## src/rtl/shape_vertex_streamer_pkg.sv

```systemverilog
// Shared definitions for the shape vertex streamer.
//   - shape codes (point, line, triangle, parallelogram)
//   - FSM state encoding
//   - vert_count(): total vertices emitted for a shape, including the
//     optional closing vertex
package shape_pkg;

  localparam logic [1:0] SHAPE_POINT = 2'd0;
  localparam logic [1:0] SHAPE_LINE  = 2'd1;
  localparam logic [1:0] SHAPE_TRI   = 2'd2;
  localparam logic [1:0] SHAPE_PARA  = 2'd3;

  typedef enum logic {ST_IDLE, ST_EMIT} state_t;

  // Closing vertex applies only to shapes with three or more vertices.
  function automatic logic [2:0] vert_count(input logic [1:0] shape,
                                            input logic       close_loop);
    logic [2:0] n;
    case (shape)
      SHAPE_POINT: n = 3'd1;
      SHAPE_LINE:  n = 3'd2;
      SHAPE_TRI:   n = 3'd3 + {2'b00, close_loop};
      default:     n = 3'd4 + {2'b00, close_loop};
    endcase
    return n;
  endfunction

endpackage

```

## src/rtl/shape_vertex_streamer_vertex_complete.sv

```systemverilog
// vertex_complete: combinational fourth-vertex generator for a
// parallelogram, p4 = p1 - p2 + p3. Each component wraps silently at its
// own width.
//   in:  x1,x2,x3 [X_WIDTH], y1,y2,y3 [Y_WIDTH]
//   out: x4 [X_WIDTH], y4 [Y_WIDTH]
module vertex_complete #(
  parameter int X_WIDTH = 4,
  parameter int Y_WIDTH = 3
) (
  input  logic [X_WIDTH-1:0] x1,
  input  logic [X_WIDTH-1:0] x2,
  input  logic [X_WIDTH-1:0] x3,
  input  logic [Y_WIDTH-1:0] y1,
  input  logic [Y_WIDTH-1:0] y2,
  input  logic [Y_WIDTH-1:0] y3,
  output logic [X_WIDTH-1:0] x4,
  output logic [Y_WIDTH-1:0] y4
);

  assign x4 = x1 - x2 + x3;
  assign y4 = y1 - y2 + y3;

endmodule

```

## src/rtl/shape_vertex_streamer.sv

```systemverilog
// shape_vertex_streamer: accepts one shape instruction over in_valid/
// in_ready, then streams its vertices one per cycle over out_valid/
// out_ready.
//   clk, rst_n        : clock, synchronous active-low reset
//   in_valid/in_ready : instruction handshake (ready only when idle)
//   in_shape, in_x*/in_y* : shape code and p1..p3
//   out_valid/out_ready : vertex handshake
//   out_x/out_y/out_idx/out_last : current vertex, its index, final flag
//   shape_count       : completed shapes, modulo 256
module shape_vertex_streamer
  import shape_pkg::*;
#(
  parameter int X_WIDTH    = 4,
  parameter int Y_WIDTH    = 3,
  parameter int CLOSE_LOOP = 0
) (
  input  logic               clk,
  input  logic               rst_n,
  input  logic               in_valid,
  output logic               in_ready,
  input  logic [1:0]         in_shape,
  input  logic [X_WIDTH-1:0] in_x1,
  input  logic [X_WIDTH-1:0] in_x2,
  input  logic [X_WIDTH-1:0] in_x3,
  input  logic [Y_WIDTH-1:0] in_y1,
  input  logic [Y_WIDTH-1:0] in_y2,
  input  logic [Y_WIDTH-1:0] in_y3,
  output logic               out_valid,
  input  logic               out_ready,
  output logic [X_WIDTH-1:0] out_x,
  output logic [Y_WIDTH-1:0] out_y,
  output logic [2:0]         out_idx,
  output logic               out_last,
  output logic [7:0]         shape_count
);

  localparam logic CL = (CLOSE_LOOP != 0);

  state_t                    state, nstate;
  logic [1:0]                shape_q;
  logic [3:0][X_WIDTH-1:0]   px;   // p1..p4, latched at accept
  logic [3:0][Y_WIDTH-1:0]   py;
  logic [2:0]                idx;
  logic [7:0]                cnt;
  logic [X_WIDTH-1:0]        x4;
  logic [Y_WIDTH-1:0]        y4;
  logic                      accept, take, last, close_vtx;
  logic [1:0]                vsel;

  vertex_complete #(.X_WIDTH(X_WIDTH), .Y_WIDTH(Y_WIDTH)) u_vc (
    .x1(in_x1), .x2(in_x2), .x3(in_x3),
    .y1(in_y1), .y2(in_y2), .y3(in_y3),
    .x4(x4),    .y4(y4)
  );

  assign last      = (idx == vert_count(shape_q, CL) - 3'd1);
  // The closing vertex re-uses p1; for a triangle it sits where p4 would be.
  assign close_vtx = CL && (shape_q >= SHAPE_TRI) && last;
  assign vsel      = close_vtx ? 2'd0 : idx[1:0];
  assign accept    = in_valid && in_ready;
  assign take      = out_valid && out_ready;
  assign shape_count = cnt;

  always_comb begin
    nstate    = state;
    in_ready  = 1'b0;
    out_valid = 1'b0;
    out_x     = '0;
    out_y     = '0;
    out_idx   = '0;
    out_last  = 1'b0;
    case (state)
      ST_IDLE: begin
        in_ready = 1'b1;
        if (in_valid) nstate = ST_EMIT;
      end
      ST_EMIT: begin
        out_valid = 1'b1;
        out_x     = px[vsel];
        out_y     = py[vsel];
        out_idx   = idx;
        out_last  = last;
        if (out_ready && last) nstate = ST_IDLE;
      end
      default: nstate = ST_IDLE;
    endcase
  end

  always_ff @(posedge clk) begin
    if (!rst_n) begin
      state   <= ST_IDLE;
      shape_q <= SHAPE_POINT;
      px      <= '0;
      py      <= '0;
      idx     <= '0;
      cnt     <= '0;
    end else begin
      state <= nstate;
      if (accept) begin
        shape_q <= in_shape;
        px      <= {x4, in_x3, in_x2, in_x1};
        py      <= {y4, in_y3, in_y2, in_y1};
        idx     <= '0;
      end else if (take) begin
        if (last) cnt <= cnt + 8'd1;
        else      idx <= idx + 3'd1;
      end
    end
  end

endmodule

```

## config.mk

```make
export PLATFORM = ihp-sg13g2
export DESIGN_NAME = shape_vertex_streamer
export DESIGN_NICKNAME = d
export VERILOG_FILES = /design/src/rtl/shape_vertex_streamer_pkg.sv /design/src/rtl/shape_vertex_streamer_vertex_complete.sv /design/src/rtl/shape_vertex_streamer.sv
export SDC_FILE = /design/constraint.sdc
export NUM_CORES = 1
export LEC_CHECK = 0
export BUFFER_PORTS_ARGS = -buffer_cell sg13g2_buf_2
export CAP_MARGIN = 25
export CORE_MARGIN = 20
export CORE_UTILIZATION = 30
export DETAILED_ROUTE_END_ITERATION = 6
export PLACE_DENSITY = 0.57
export SLEW_MARGIN = 10
export SYNTH_ARGS = -nofsm -noshare
export SYNTH_HDL_FRONTEND = slang
export SYNTH_SLANG_ARGS = --single-unit
```

## constraint.sdc

```tcl
create_clock -name clk -period 1.4 [get_ports clk]
set_clock_uncertainty 0.2 [all_clocks]
set_input_delay 0.28 -clock clk [delete_from_list [all_inputs] [get_ports clk]]
set_output_delay 0.28 -clock clk [all_outputs]
set_load 0.02 [all_outputs]
```

; Yosys cells after proc, flatten, opt, wreduce, memory -nomap -nowiden
; Index checks and enable logic that the tools add are counted.
[word_totals]
regBits = 42
latchBits = 0
ramBits = 0
mem_bits_ro = 0
out_inout_bits = 21
wordCells = 48
mem_count = 0
[op_classes]
add_sub_neg = 7
multipliers = 0
n_div = 0
order_cmp = 1
n_eq_ne = 3
n_shift = 0
mux = 14
bitwise = 4
n_reduce_logical = 7
[op_table]
columns = op, n
row1 = $mux W3, 3
row2 = $pmux W3 S3, 1
row3 = $add A8 B1 Y8 const B, 1
row4 = $bmux W4 S2, 1
row5 = $mux W4, 2
row6 = $bmux W3 S2, 1
row7 = $mux W1, 5
row8 = $add A4 B4 Y4, 1
row9 = $not A1 Y1, 4
row10 = $sub A4 B4 Y4, 1
row11 = $add A3 B1 Y3 const B, 1
row12 = $add A3 B3 Y3, 1
row13 = $eq A3 B3 Y1, 1
row14 = $logic_and A1 B1 Y1, 3
row15 = $lt A2 B3 Y1 const B, 1
row16 = $reduce_and A3 Y1, 1
row17 = $sub A3 B1 Y3 const B, 1
row18 = $sub A3 B3 Y3, 1
row19 = $eq A2 B1 Y1 const B, 1
row20 = $eq A2 B2 Y1 const B, 1
row21 = $logic_not A2 Y1, 1
row22 = $pmux W1 S2, 1
row23 = $reduce_and A2 Y1, 1
row24 = $reduce_or A2 Y1, 1

; Logic depth before layout (Yosys ltp)
; Gate-level depths: netlist of run 1.
[logic_depth]
ltp_word = 7
depth_mapped = 7
mapped_depth_nobuf = 7

; Modules after synthesis
; A second synthesis of run 1 with hierarchy kept.
[unflattened]
hier_cells = 290
area_unflattened_um2 = 4546.8
[modules_own_cells]
columns = mod, instances, cells_each, area_each_um2
row1 = shape_vertex_streamer, 1, 222, 3812.1
row2 = vertex_complete, 1, 68, 734.8

; Least setup slack after synthesis of run 1
; No wires, ideal clock.
[synth_timing]
path_type = in2reg
from = input in_x2[1]
to = register px[15] (netlist name)
setup_ps = 124
t_arrival_ps = 1221
required_time_ps = 1076
path_slack_ps = -145
cell_stages = 7
path_buffers = 0
path_cell_list = xnor2_1 xor2_1 a21oi_1 nor2_1 mux2_1 and4_1 or4_1
[synth_between]
elab_chain_cells = 2
[synth_lines]
columns = item, line_no
row1 = from (decl), shape_vertex_streamer.sv:23  ; input logic [X_WIDTH-1:0] in_x2,
row2 = $sub A4 B4 Y4, shape_vertex_streamer_vertex_complete.sv:20  ; assign x4 = x1 - x2 + x3;
row3 = $add A4 B4 Y4, shape_vertex_streamer_vertex_complete.sv:20
row4 = to (signal assigned), shape_vertex_streamer.sv:101  ; px <= {x4, in_x3, in_x2, in_x1};
row5 = to (decl), shape_vertex_streamer.sv:41  ; logic [3:0][X_WIDTH-1:0] px;
; No other way between the ends.
; A chain may end at the register's enable or synchronous reset.

; Worst setup path after layout of run 1
[layout_timing]
from = register idx[0]
to = output out_y[0]
[layout_between]
elab_chain_cells = 3
[layout_lines]
columns = item, line_no
row1 = from (decl), shape_vertex_streamer.sv:43  ; logic [2:0] idx;
row2 = from (signal assigned), shape_vertex_streamer.sv:106  ; else idx <= idx + 3'd1;
row3 = $bmux W3 S2, shape_vertex_streamer.sv:80  ; out_y = py[vsel];
row4 = $mux W3 (not written as such), shape_vertex_streamer.sv:80
row5 = $mux W3, shape_vertex_streamer.sv:72  ; case (state)
row6 = to (decl), shape_vertex_streamer.sv:31  ; output logic [Y_WIDTH-1:0] out_y,
; No other way between the ends. The select of a mux whose other input is x is not followed.

==> results.sh, run 1 <==
export IMPL_outcome="finished, violations left"
export IMPL_violated_checks="setup timing"
export IMPL_final_min_period_over_clock_period_pct=105.4
export IMPL_metal4WireLength_um=37
export IMPL_syn_mean_instance_area_um2=16.20
export IMPL_detail_route_wirelength_um=8815
export IMPL_crit_path_start_kind="register"
export IMPL_tritoncts_num_sinks=42
export IMPL_antenna_cells=0
export IMPL_die_span_y_um=161.2
export IMPL_grt_pass1_vias=2297
export IMPL_final_hold_violation_count=0
export IMPL_worst_endpoint_arrival_ps=1000
export IMPL_crit_slowest_cell="sg13g2_dfrbpq_2"
export IMPL_initial_utilization_pct=31.09
export IMPL_grt_start_max_net_pins=9
export IMPL_final_period_minus_worst_setup_slack_ps=1476
export IMPL_design_die_area_mm2=0.02599
export IMPL_synthesis_yosys_warnings=1
export IMPL_fillers=915
export IMPL_synth_ff_latch_count=42
export IMPL_critical_path_max_stage_delay_ps=220
export IMPL_n_tap_cell=0
export IMPL_internal_power_of_the_cells_mw=2.140
export IMPL_crit_buf_inv=3
export IMPL_finalMaxSlewViolations=0
export IMPL_slew_headroom_pct=92.50
export IMPL_fmaxAchievable_mhz=677.5
export IMPL_synth_cell_types=26
export IMPL_wl_metal2_um=4871
export IMPL_cp_top_family="buffers and inverters"
export IMPL_tightest_slew_ps=188.0
export IMPL_power_frac_clock_pct=20.7
export IMPL_post_synth_instance_area_mm2=0.004407
export IMPL_ys_seq_area_share_pct=46.69
export IMPL_power_mw=2.641
export IMPL_post_place_ws_ps=-197.7
export IMPL_clock_insertion_delay_at_the_later_pin_of_the_skew_report_ps=230
export IMPL_ir_drop_worst_vdd_mv=7.008
export IMPL_antenna_violations_before_repair=0
export IMPL_fanout_violations=0
export IMPL_p_comb_share_pct=14.1
export IMPL_total_switching_power_mw=0.4999
export IMPL_power_frac_seq_pct=65.2
export IMPL_cts_buffers_inserted=9
export IMPL_post_route_worst_setup_slack_ps=-75.92
export IMPL_fp_dieW_um=161.2
export IMPL_route_vias_total=2103
export IMPL_track_usage_pct=4.897
export IMPL_buffer_ports_inserted=47
export IMPL_area_growth_synth_to_final_pct=34.66
export IMPL_clk_pin_slew_ps=50
export IMPL_syn_instance_count=272
export IMPL_swShare_pct=18.93
export IMPL_detail_route_first_pass_iterations=4
export IMPL_core_region_area_mm2=0.01417
export IMPL_cts_root_buffer="sg13g2_buf_4"
export IMPL_io_count=48
export IMPL_timing_worst_setup_path_type="register to primary output"
export IMPL_power_per_cell_area_mw_per_mm2=445.0
export IMPL_h_tree_lvls=3
export IMPL_dp_hpwl_um=6908
export IMPL_final_net_count=441
export IMPL_routed_via_density=5.019
export IMPL_timing_final_setup_violations=10
export IMPL_average_detailed_routed_wire_length_per_instance_um=21.04
export IMPL_final_antenna_net_count=0
export IMPL_dr_wl_metal3_um=3907
export IMPL_gr_total_overflow=0
export IMPL_worst_path_max_fanout=8
export IMPL_cp_common_cell="sg13g2_buf_16"
export IMPL_mostFrequentLayoutCell="sg13g2_nand2_1"
export IMPL_crit_required_ps=920
export IMPL_drc_errors=0
export IMPL_layout_common_cells="65 x sg13g2_nand2_1, 49 x sg13g2_buf_2, 42 x sg13g2_tiehi"
export IMPL_path_type_of_the_worst_min_delay_path="input port to register"
export IMPL_worst_setup_path_end_kind="primary output"
export IMPL_row_count=31
export IMPL_max_capacitance_violation_total=0
export IMPL_wire_length_of_the_first_global_routing_pass_um=14260
export IMPL_gp_routability_congestion=0.5057
export IMPL_drt_iter0_markers=72
export IMPL_rsz_0062_raised_after_global_routing="true"
export IMPL_cts_tree="done"
export IMPL_post_route_cells_drive_above_1_share_pct=21.24
export IMPL_cts_max_path_bufs=2
export IMPL_path_cells="buf_16 > buf_16 > mux4_1 > and2_1 > buf_8"
export IMPL_power_static_leakage_nw=539.6
-- Yosys cell counts --
master,number,share of area (%)
sg13g2_a21o_1,1,0.29
sg13g2_nand2b_1,6,1.2
sg13g2_xnor2_1,19,6.3
sg13g2_nor3_1,6,1.2
sg13g2_mux2_1,3,1.2
sg13g2_or2_1,1,0.21
sg13g2_and2_1,13,2.7
sg13g2_mux4_1,7,6.1
sg13g2_and3_1,1,0.29
sg13g2_nor4_2,1,0.49
sg13g2_dfrbpq_1,42,47
sg13g2_and4_1,2,0.66
sg13g2_nand2_1,68,11
sg13g2_and3_2,1,0.29
sg13g2_a21oi_1,33,6.8
sg13g2_o21ai_1,3,0.62
sg13g2_or4_1,2,0.66
sg13g2_a221oi_1,1,0.33
sg13g2_nor2b_1,6,1.2
sg13g2_nand3_1,5,1.0
sg13g2_buf_1,13,2.1
sg13g2_tiehi,1,0.16
sg13g2_nor2_1,20,3.3
sg13g2_inv_1,3,0.37
sg13g2_xor2_1,13,4.3
sg13g2_or3_1,1,0.29
-- cell families after synthesis --
logic type / after synthesis / synth area share (%)
flip-flops: 42 / 46.69
multiplexers: 10 / 7.287
AND/OR/NAND/NOR: 133 / 24.78
other: 1 / 0.1647
XOR/XNOR: 32 / 10.54
AO/OA/AOI/OAI: 38 / 8.028
buffers and inverters: 16 / 2.511
-- state kept, by name (all words and copies together) (netlist names) --
signal       cells
px              16
shape_count      8
state            1
py              12
idx              3
shape_q          2
-- power groups by stage --
stage / combinational [mW] / sequential [mW] / clock, mW
4_1_cts: 0.365 / 1.72 / 0.571
3_5_place_dp: 0.347 / 1.74 / 0
3_3_place_gp: 0.344 / 1.74 / 0
2_1_floorplan: 0.216 / 1.74 / 0
5_1_grt: 0.417 / 1.72 / 0.627
6_report: 0.372 / 1.72 / 0.548
-- final timing paths --
path                            cells past startpoint  slack (ps)             end     start
worst min-delay path                                3          20           py[5]  in_y2[2]
worst min register to register                      2         100           px[2]     px[2]
worst max-delay path                                5         -80        out_y[0]    idx[0]
worst max register to register                      7         -30  shape_count[7]    idx[0]
-- through the flow --
| stage | utilization, % | cells | hold WS (ps) | setup TNS (ps) | cell area, µm² |
|---|---|---|---|---|---|
| 2_1_floorplan | - | 313 | 73.11 | -194.8 | 4730 |
| 3_3_place_gp | 38.63 | 400 | 84.82 | -349.9 | 5476 |
| 3_5_place_dp | 38.63 | 400 | 90.19 | -478.3 | 5476 |
| 4_1_cts | 41.15 | 417 | 4.246 | -511.6 | 5833 |
| 5_1_grt | 41.87 | 419 | 0.01094 | -1190 | 5935 |
| 6_report | 41.87 | 419 | 21.95 | -379.9 | 5935 |
-- timing repair --
action	in CTS	in global routing
setup buffers	1	1
endpoints found under the hold margin	0	1
resized for setup	20	12
endpoints found under the setup margin	12	15
pin swaps	6	3
hold buffers	0	1
-- worst min-delay path: stages --
cell and delay (ps):
sg13g2_buf_2 60, sg13g2_nand2_1 30, sg13g2_a21oi_1 50
-- per-layer routing --
| layer | share of wire [%] | GRT usage, % |
|---|---|---|
| Metal2 | 55 | 12.34 |
| Metal3 | 44 | 7.784 |
| Metal4 | 0.42 | 0 |
| Metal5 | 0 | 0 |
-- cell type report --
class / count / area [µm²] / area share (%)
Multi-Input combinational cell: 213 / 2279 / 38.40
Sequential cell: 42 / 2063 / 34.76
Timing Repair Buffer: 103 / 1101 / 18.56
Tie cell: 42 / 304.8 / 5.136
Clock buffer: 10 / 137.9 / 2.323
Clock inverter: 6 / 32.66 / 0.5503
Inverter: 3 / 16.33 / 0.2751
Power figures use the tool's default switching activity.
==> inputs of run 2 (changes only) <==
- CORE_ASPECT_RATIO: unset -> 0.8
==> run 2 against run 1 <==
  * The run still ends with setup timing unresolved
  * Largest cell class unchanged
  * Hold slack lost 5.9 ps
  * Cell count decreased by 1.4%
  * Total power fell by 0.18%
  * Fmax rose by 3.1%
  * Via count is 1.9% lower
==> results.sh, run 2 (synthesis gave the netlist of run 1 again) <==
export IMPL_slew_headroom_pct=93.20
export IMPL_area_growth_synth_to_final_pct=34.25
export IMPL_clk_pin_slew_ps=40
export IMPL_antenna_cells=0
export IMPL_design_die_area_mm2=0.02605
export IMPL_tightest_slew_ps=170.6
export IMPL_post_route_cells_drive_above_1_share_pct=22.52
export IMPL_detail_route_wirelength_um=8886
export IMPL_track_usage_pct=4.787
export IMPL_crit_required_ps=1300
export IMPL_crit_reg2reg_launch="idx[1]"
export IMPL_mostFrequentLayoutCell="sg13g2_nand2_1"
export IMPL_fp_dieW_um=175.5
export IMPL_n_tap_cell=0
export IMPL_core_region_area_mm2=0.01377
export IMPL_grt_pass1_vias=2303
export IMPL_finalMaxSlewViolations=0
export IMPL_cts_tree="done"
export IMPL_fmaxAchievable_mhz=698.3
export IMPL_layout_common_cells="66 x sg13g2_nand2_1, 47 x sg13g2_buf_2, 42 x sg13g2_tiehi"
export IMPL_final_antenna_net_count=0
export IMPL_routed_via_density=4.995
export IMPL_timing_final_setup_violations=10
export IMPL_gr_usage_metal4_pct=0
export IMPL_largest_reg_flops=16
export IMPL_worst_endpoint_arrival_ps=1340
export IMPL_global_route_usage_metal2_pct=11.34
export IMPL_rsz_0062_raised_after_global_routing="true"
export IMPL_outcome="finished, violations left"
export IMPL_timing_reg2reg_worst_path_depth=8
export IMPL_rr_endpoint="shape_count[6]"
export IMPL_route_vias_total=2063
export IMPL_post_route_worst_setup_slack_ps=-32.14
export IMPL_max_flop_register="px"
export IMPL_multi_input_comb_area_mm2=0.002290
export IMPL_hold_path_depth=3
export IMPL_path_type_of_the_worst_min_delay_path="input port to register"
export IMPL_initial_utilization_pct=32.02
export IMPL_post_place_ws_ps=-216.6
export IMPL_timing_worst_setup_path_type="register to register"
export IMPL_cts_max_path_bufs=2
export IMPL_grt_start_max_net_pins=9
export IMPL_critical_path_max_stage_delay_ps=200
export IMPL_io_count=48
export IMPL_drt_iter0_markers=61
export IMPL_finalSetupTns_ps=-159.0
export IMPL_max_capacitance_violation_total=0
export IMPL_ir_drop_worst_vdd_mv=5.318
export IMPL_crit_path_start_kind="register"
export IMPL_fillers=867
export IMPL_cts_buffers_inserted=9
export IMPL_final_hold_violation_count=0
export IMPL_gr_total_overflow=0
export IMPL_worst_hold_path_endpoint="shape_q[1]"
export IMPL_final_net_count=436
export IMPL_timing_reg2reg_setup_slack_ps=-30
export IMPL_globalRoute_busiestLayer="Metal2"
export IMPL_antenna_violations_before_repair=0
export IMPL_path_cells="xor2_1 > nor4_2 > and3_2 > and4_1 > buf_2 > nand2_2 > xor2_1 > nor2_1"
export IMPL_final_min_period_over_clock_period_pct=102.3
export IMPL_wire_length_of_the_first_global_routing_pass_um=13980
export IMPL_dp_hpwl_um=7105
export IMPL_cp_common_cell="sg13g2_xor2_1"
export IMPL_power_per_cell_area_mw_per_mm2=445.5
export IMPL_average_detailed_routed_wire_length_per_instance_um=21.52
export IMPL_global_route_track_usage_on_metal3_pct=8.185
export IMPL_die_span_y_um=148.4
export IMPL_detail_route_first_pass_iterations=4
export IMPL_h_tree_lvls=3
export IMPL_postLayoutCoreUtil_pct=42.98
export IMPL_hp_start="in_shape[1]"
export IMPL_seq_cell_area_mm2=0.002065
export IMPL_worst_setup_path_end_kind="register"
export IMPL_crit_slowest_cell="sg13g2_dfrbpq_2"
export IMPL_tritoncts_num_sinks=42
export IMPL_worst_path_max_fanout=2
export IMPL_violated_checks="setup timing"
export IMPL_gp_routability_congestion=0.5087
export IMPL_fanout_violations=0
export IMPL_drc_errors=0
export IMPL_clock_insertion_delay_at_the_later_pin_of_the_skew_report_ps=230
export IMPL_power_static_leakage_nw=517.3
export IMPL_row_count=27
export IMPL_final_period_minus_worst_setup_slack_ps=1432
export IMPL_cts_root_buffer="sg13g2_buf_4"
export IMPL_buffer_ports_inserted=47
## run 2: cell count changes in the layout (fill, tap and decap cells not counted), sizes merged
cell and change:
buf -5, dlygate4sd3 -1
## run 2: what timing repair did
action	in CTS	in global routing
hold buffers	0	0
gates resized for setup	22	11
setup endpoints to repair	12	15
setup buffers	0	2
pin swaps	5	11
hold endpoints to repair	0	0
## run 2: through the flow
stage | total power, mW | hold WS [ps] | cell area [µm²] | cells
finish | 2.636 | 16.09 | 5917 | 413
global route | 2.747 | 5.829 | 5917 | 413
CTS | 2.646 | 7.406 | 5830 | 411
detailed placement | 2.098 | 87.33 | 5474 | 396
global placement | 2.093 | 86.99 | 5474 | 396
floorplan | 1.955 | 73.11 | 4730 | 313
## run 2: metal layers
| layer | part of all wire, % | wire [µm] |
|---|---|---|
| Metal2 | 53 | 4732 |
| Metal3 | 47 | 4133 |
| Metal4 | 0.24 | 21 |
| Metal5 | 0 | 0 |
## run 2: how the worst max path moves through the flow
stage	from	to	cells past startpoint
2_1_floorplan	in_x1[1]	px[15]	7
3_3_place_gp	in_x1[1]	px[15]	8
3_5_place_dp	in_x1[1]	px[15]	8
4_1_cts	idx[0]	out_y[1]	4
5_1_grt	idx[1]	shape_count[6]	8
6_report	idx[1]	shape_count[6]	8
## run 2: area by class of cell
cell class	instances	area share, %
clock buffer	9	2.208
clock inverter	6	0.5520
inverter	3	0.2760
multi-input combinational	213	38.70
sequential	42	34.90
tie	42	5.152
timing repair buffer	98	18.22
## run 2: power by group
group          internal (mW)  total, mW  switching (mW)
sequential              1.70       1.72          0.0224
combinational          0.189      0.382           0.193
clock                  0.249      0.531           0.282
total                   2.14       2.64           0.497
## run 2: worst max-delay path: cells and delay by family, from the launching register on
kind                   cells  cell delay, ps
XOR/XNOR                   2             220
flip-flops                 1             200
buffers and inverters      1              90
AND/OR/NAND/NOR            5             600
==> inputs of run 3 (changes only) <==
- SYNTH_HIERARCHICAL: unset -> 1
==> run 3 against run 2 <==
  * The run still ends with setup timing unresolved
  * Cell area is 1.2% higher
  * Synthesized cell count is 6.6% higher
  * Cell count is 5.3% higher
  * Non-clock buffer count is 5 higher
  * Hold slack better by 12 ps
  * Via count is 11% higher
==> results.sh, run 3 <==
export IMPL_initial_utilization_pct=31.29
export IMPL_fp_dieW_um=177.6
export IMPL_synth_cell_types=33
export IMPL_n_tap_cell=0
export IMPL_drc_errors=0
export IMPL_ys_top_cells_by_count="70 x sg13g2_nand2_1, 47 x sg13g2_a21oi_1, 42 x sg13g2_dfrbpq_1, 19 x sg13g2_xnor2_1"
export IMPL_wire_length_of_the_first_global_routing_pass_um=15210
export IMPL_grt_start_max_net_pins=9
export IMPL_post_synth_instance_area_mm2=0.004547
export IMPL_tightest_slew_ps=224.4
export IMPL_seq_cell_area_mm2=0.002061
export IMPL_grt_pass1_vias=2458
export IMPL_finalSetupTns_ps=-236.4
export IMPL_clock_insertion_delay_at_the_later_pin_of_the_skew_report_ps=230
export IMPL_netlist_area_leader_share_pct=45.25
export IMPL_crit_slowest_cell="sg13g2_mux2_1"
export IMPL_postSynth_topFlopCell="sg13g2_dfrbpq_1"
export IMPL_place_area_mm2=0.005538
export IMPL_cts_buffers_inserted=9
export IMPL_detail_route_wirelength_um=9545
export IMPL_gr_total_overflow=0
export IMPL_ir_drop_worst_vdd_mv=4.583
export IMPL_cts_tree="done"
export IMPL_post_route_cells_drive_above_1_share_pct=20.69
export IMPL_crit_required_ps=1310
export IMPL_synthMostInstantiatedCell="sg13g2_nand2_1"
export IMPL_mostFrequentLayoutCell="sg13g2_nand2_1"
export IMPL_finalMaxSlewViolations=0
export IMPL_power_static_leakage_nw=556.8
export IMPL_post_place_ws_ps=-370.9
export IMPL_path_type_of_the_worst_min_delay_path="input port to register"
export IMPL_dp_hpwl_um=7650
export IMPL_buffer_ports_inserted=47
export IMPL_worst_path_max_fanout=3
export IMPL_slew_headroom_pct=91.05
export IMPL_route_vias_total=2288
export IMPL_tritoncts_num_sinks=42
export IMPL_clk_pin_slew_ps=40
export IMPL_path_cells="buf_16 > nor2b_2 > o21ai_1 > a221oi_1 > mux2_1 > or2_1 > nor4_2 > xnor2_1 > nand2_1 > a21oi_2"
export IMPL_detail_route_first_pass_iterations=4
export IMPL_layout_common_cells="70 x sg13g2_nand2_1, 52 x sg13g2_buf_2, 46 x sg13g2_a21oi_1"
export IMPL_design_die_area_mm2=0.02667
export IMPL_routed_via_density=5.260
export IMPL_post_route_worst_setup_slack_ps=-92.59
export IMPL_crit_path_start_kind="input port"
export IMPL_row_count=28
export IMPL_worst_endpoint_arrival_ps=1400
export IMPL_synth_ff_latch_count=42
export IMPL_area_growth_synth_to_final_pct=31.72
export IMPL_antenna_cells=0
export IMPL_cts_max_path_bufs=2
export IMPL_synth_top_area_cell="sg13g2_dfrbpq_1"
export IMPL_ys_seq_area_share_pct=45.25
export IMPL_worst_setup_path_end_kind="register"
export IMPL_rsz_0062_raised_after_global_routing="true"
export IMPL_synthesis_yosys_warnings=4
export IMPL_final_hold_violation_count=0
export IMPL_timing_final_setup_violations=8
export IMPL_multi_input_comb_area_mm2=0.002364
export IMPL_final_period_minus_worst_setup_slack_ps=1493
export IMPL_fillers=943
export IMPL_core_region_area_mm2=0.01453
export IMPL_violated_checks="setup timing"
export IMPL_critical_path_max_stage_delay_ps=210
export IMPL_final_antenna_net_count=0
export IMPL_track_usage_pct=5.058
export IMPL_syn_instance_count=290
export IMPL_synth_area_top_cells="sg13g2_dfrbpq_1 45%, sg13g2_nand2_1 11%, sg13g2_a21oi_1 9.4%"
export IMPL_fanout_violations=0
export IMPL_syn_mean_instance_area_um2=15.68
export IMPL_average_detailed_routed_wire_length_per_instance_um=21.94
export IMPL_final_net_count=458
export IMPL_drt_iter0_markers=76
export IMPL_timing_reg2reg_setup_slack_ps=100
export IMPL_die_span_y_um=150.1
export IMPL_whs_ps=28.03
export IMPL_max_capacitance_violation_total=0
export IMPL_cts_root_buffer="sg13g2_buf_4"
export IMPL_max_flop_register="px"
export IMPL_antenna_violations_before_repair=0
export IMPL_largest_reg_flops=16
export IMPL_h_tree_lvls=3
export IMPL_io_count=48
export IMPL_fmaxAchievable_mhz=670.0
export IMPL_timing_worst_setup_path_type="input port to register"
export IMPL_power_per_cell_area_mw_per_mm2=438.2
export IMPL_outcome="finished, violations left"
export IMPL_layout_cell_area_non_filler_mm2=0.005989
export IMPL_gp_routability_congestion=0.5102
export IMPL_power_mw=2.625
export IMPL_final_min_period_over_clock_period_pct=106.6
-- run 3: timing repair --
action | 4_1_cts | 5_1_grt
resized for setup | 19 | 10
hold endpoints to repair | 0 | 0
hold buffers | 0 | 0
setup buffers | 6 | 5
pin swaps | 3 | 5
endpoints found under the setup margin | 9 | 15
-- run 3: where the power goes --
part	internal (mW)	switching [mW]
logic	0.171	0.195
clock network	0.249	0.289
registers	1.70	0.0231
total	2.12	0.506
-- run 3: through the flow --
| step | util [%] | cells |
|---|---|---|
| after floorplan | - | 331 |
| after global placement | 38.11 | 410 |
| after detailed placement | 38.11 | 410 |
| after CTS | 40.61 | 431 |
| after global routing | 41.22 | 435 |
| final | 41.22 | 435 |
-- run 3: layout make-up --
class                   instances  area share (%)
multi-input cells             226           39.47
inverters                       7          0.6362
tie cells                      42           5.089
clock buffers                   9           2.181
flip-flops and latches         42           34.41
clock inverters                 6          0.5453
repair buffers                103           17.66
-- run 3: kinds of logic after synthesis --
family,share of synthesized area [%]
compound gates,12.61
buf+inv,3.113
other cells,0.1596
mux,6.664
xor+xnor,7.023
flops,45.25
simple gates,25.18
-- run 3: per-layer routing --
metal	wire length (µm)	vias up	GRT usage, %
Metal1	-	1260	-
Metal2	5146	1013	12.25
Metal3	4352	15	8.445
Metal4	46	0	0
Metal5	0	-	0
-- run 3: worst max-delay path: cells and delay by family --
kind,cells,cell delay [ps]
simple gates,4,420
compound gates,3,330
mux,1,210
xor+xnor,1,110
buf+inv,1,50
-- run 3: path summary, 6_finish.rpt --
kind,start,to,cells past startpoint
min reg2reg,px[6],px[6],2
max reg2reg,idx[1],shape_count[6],7
min,in_shape[1],shape_q[1],3
max,in_x2[1],px[15],10
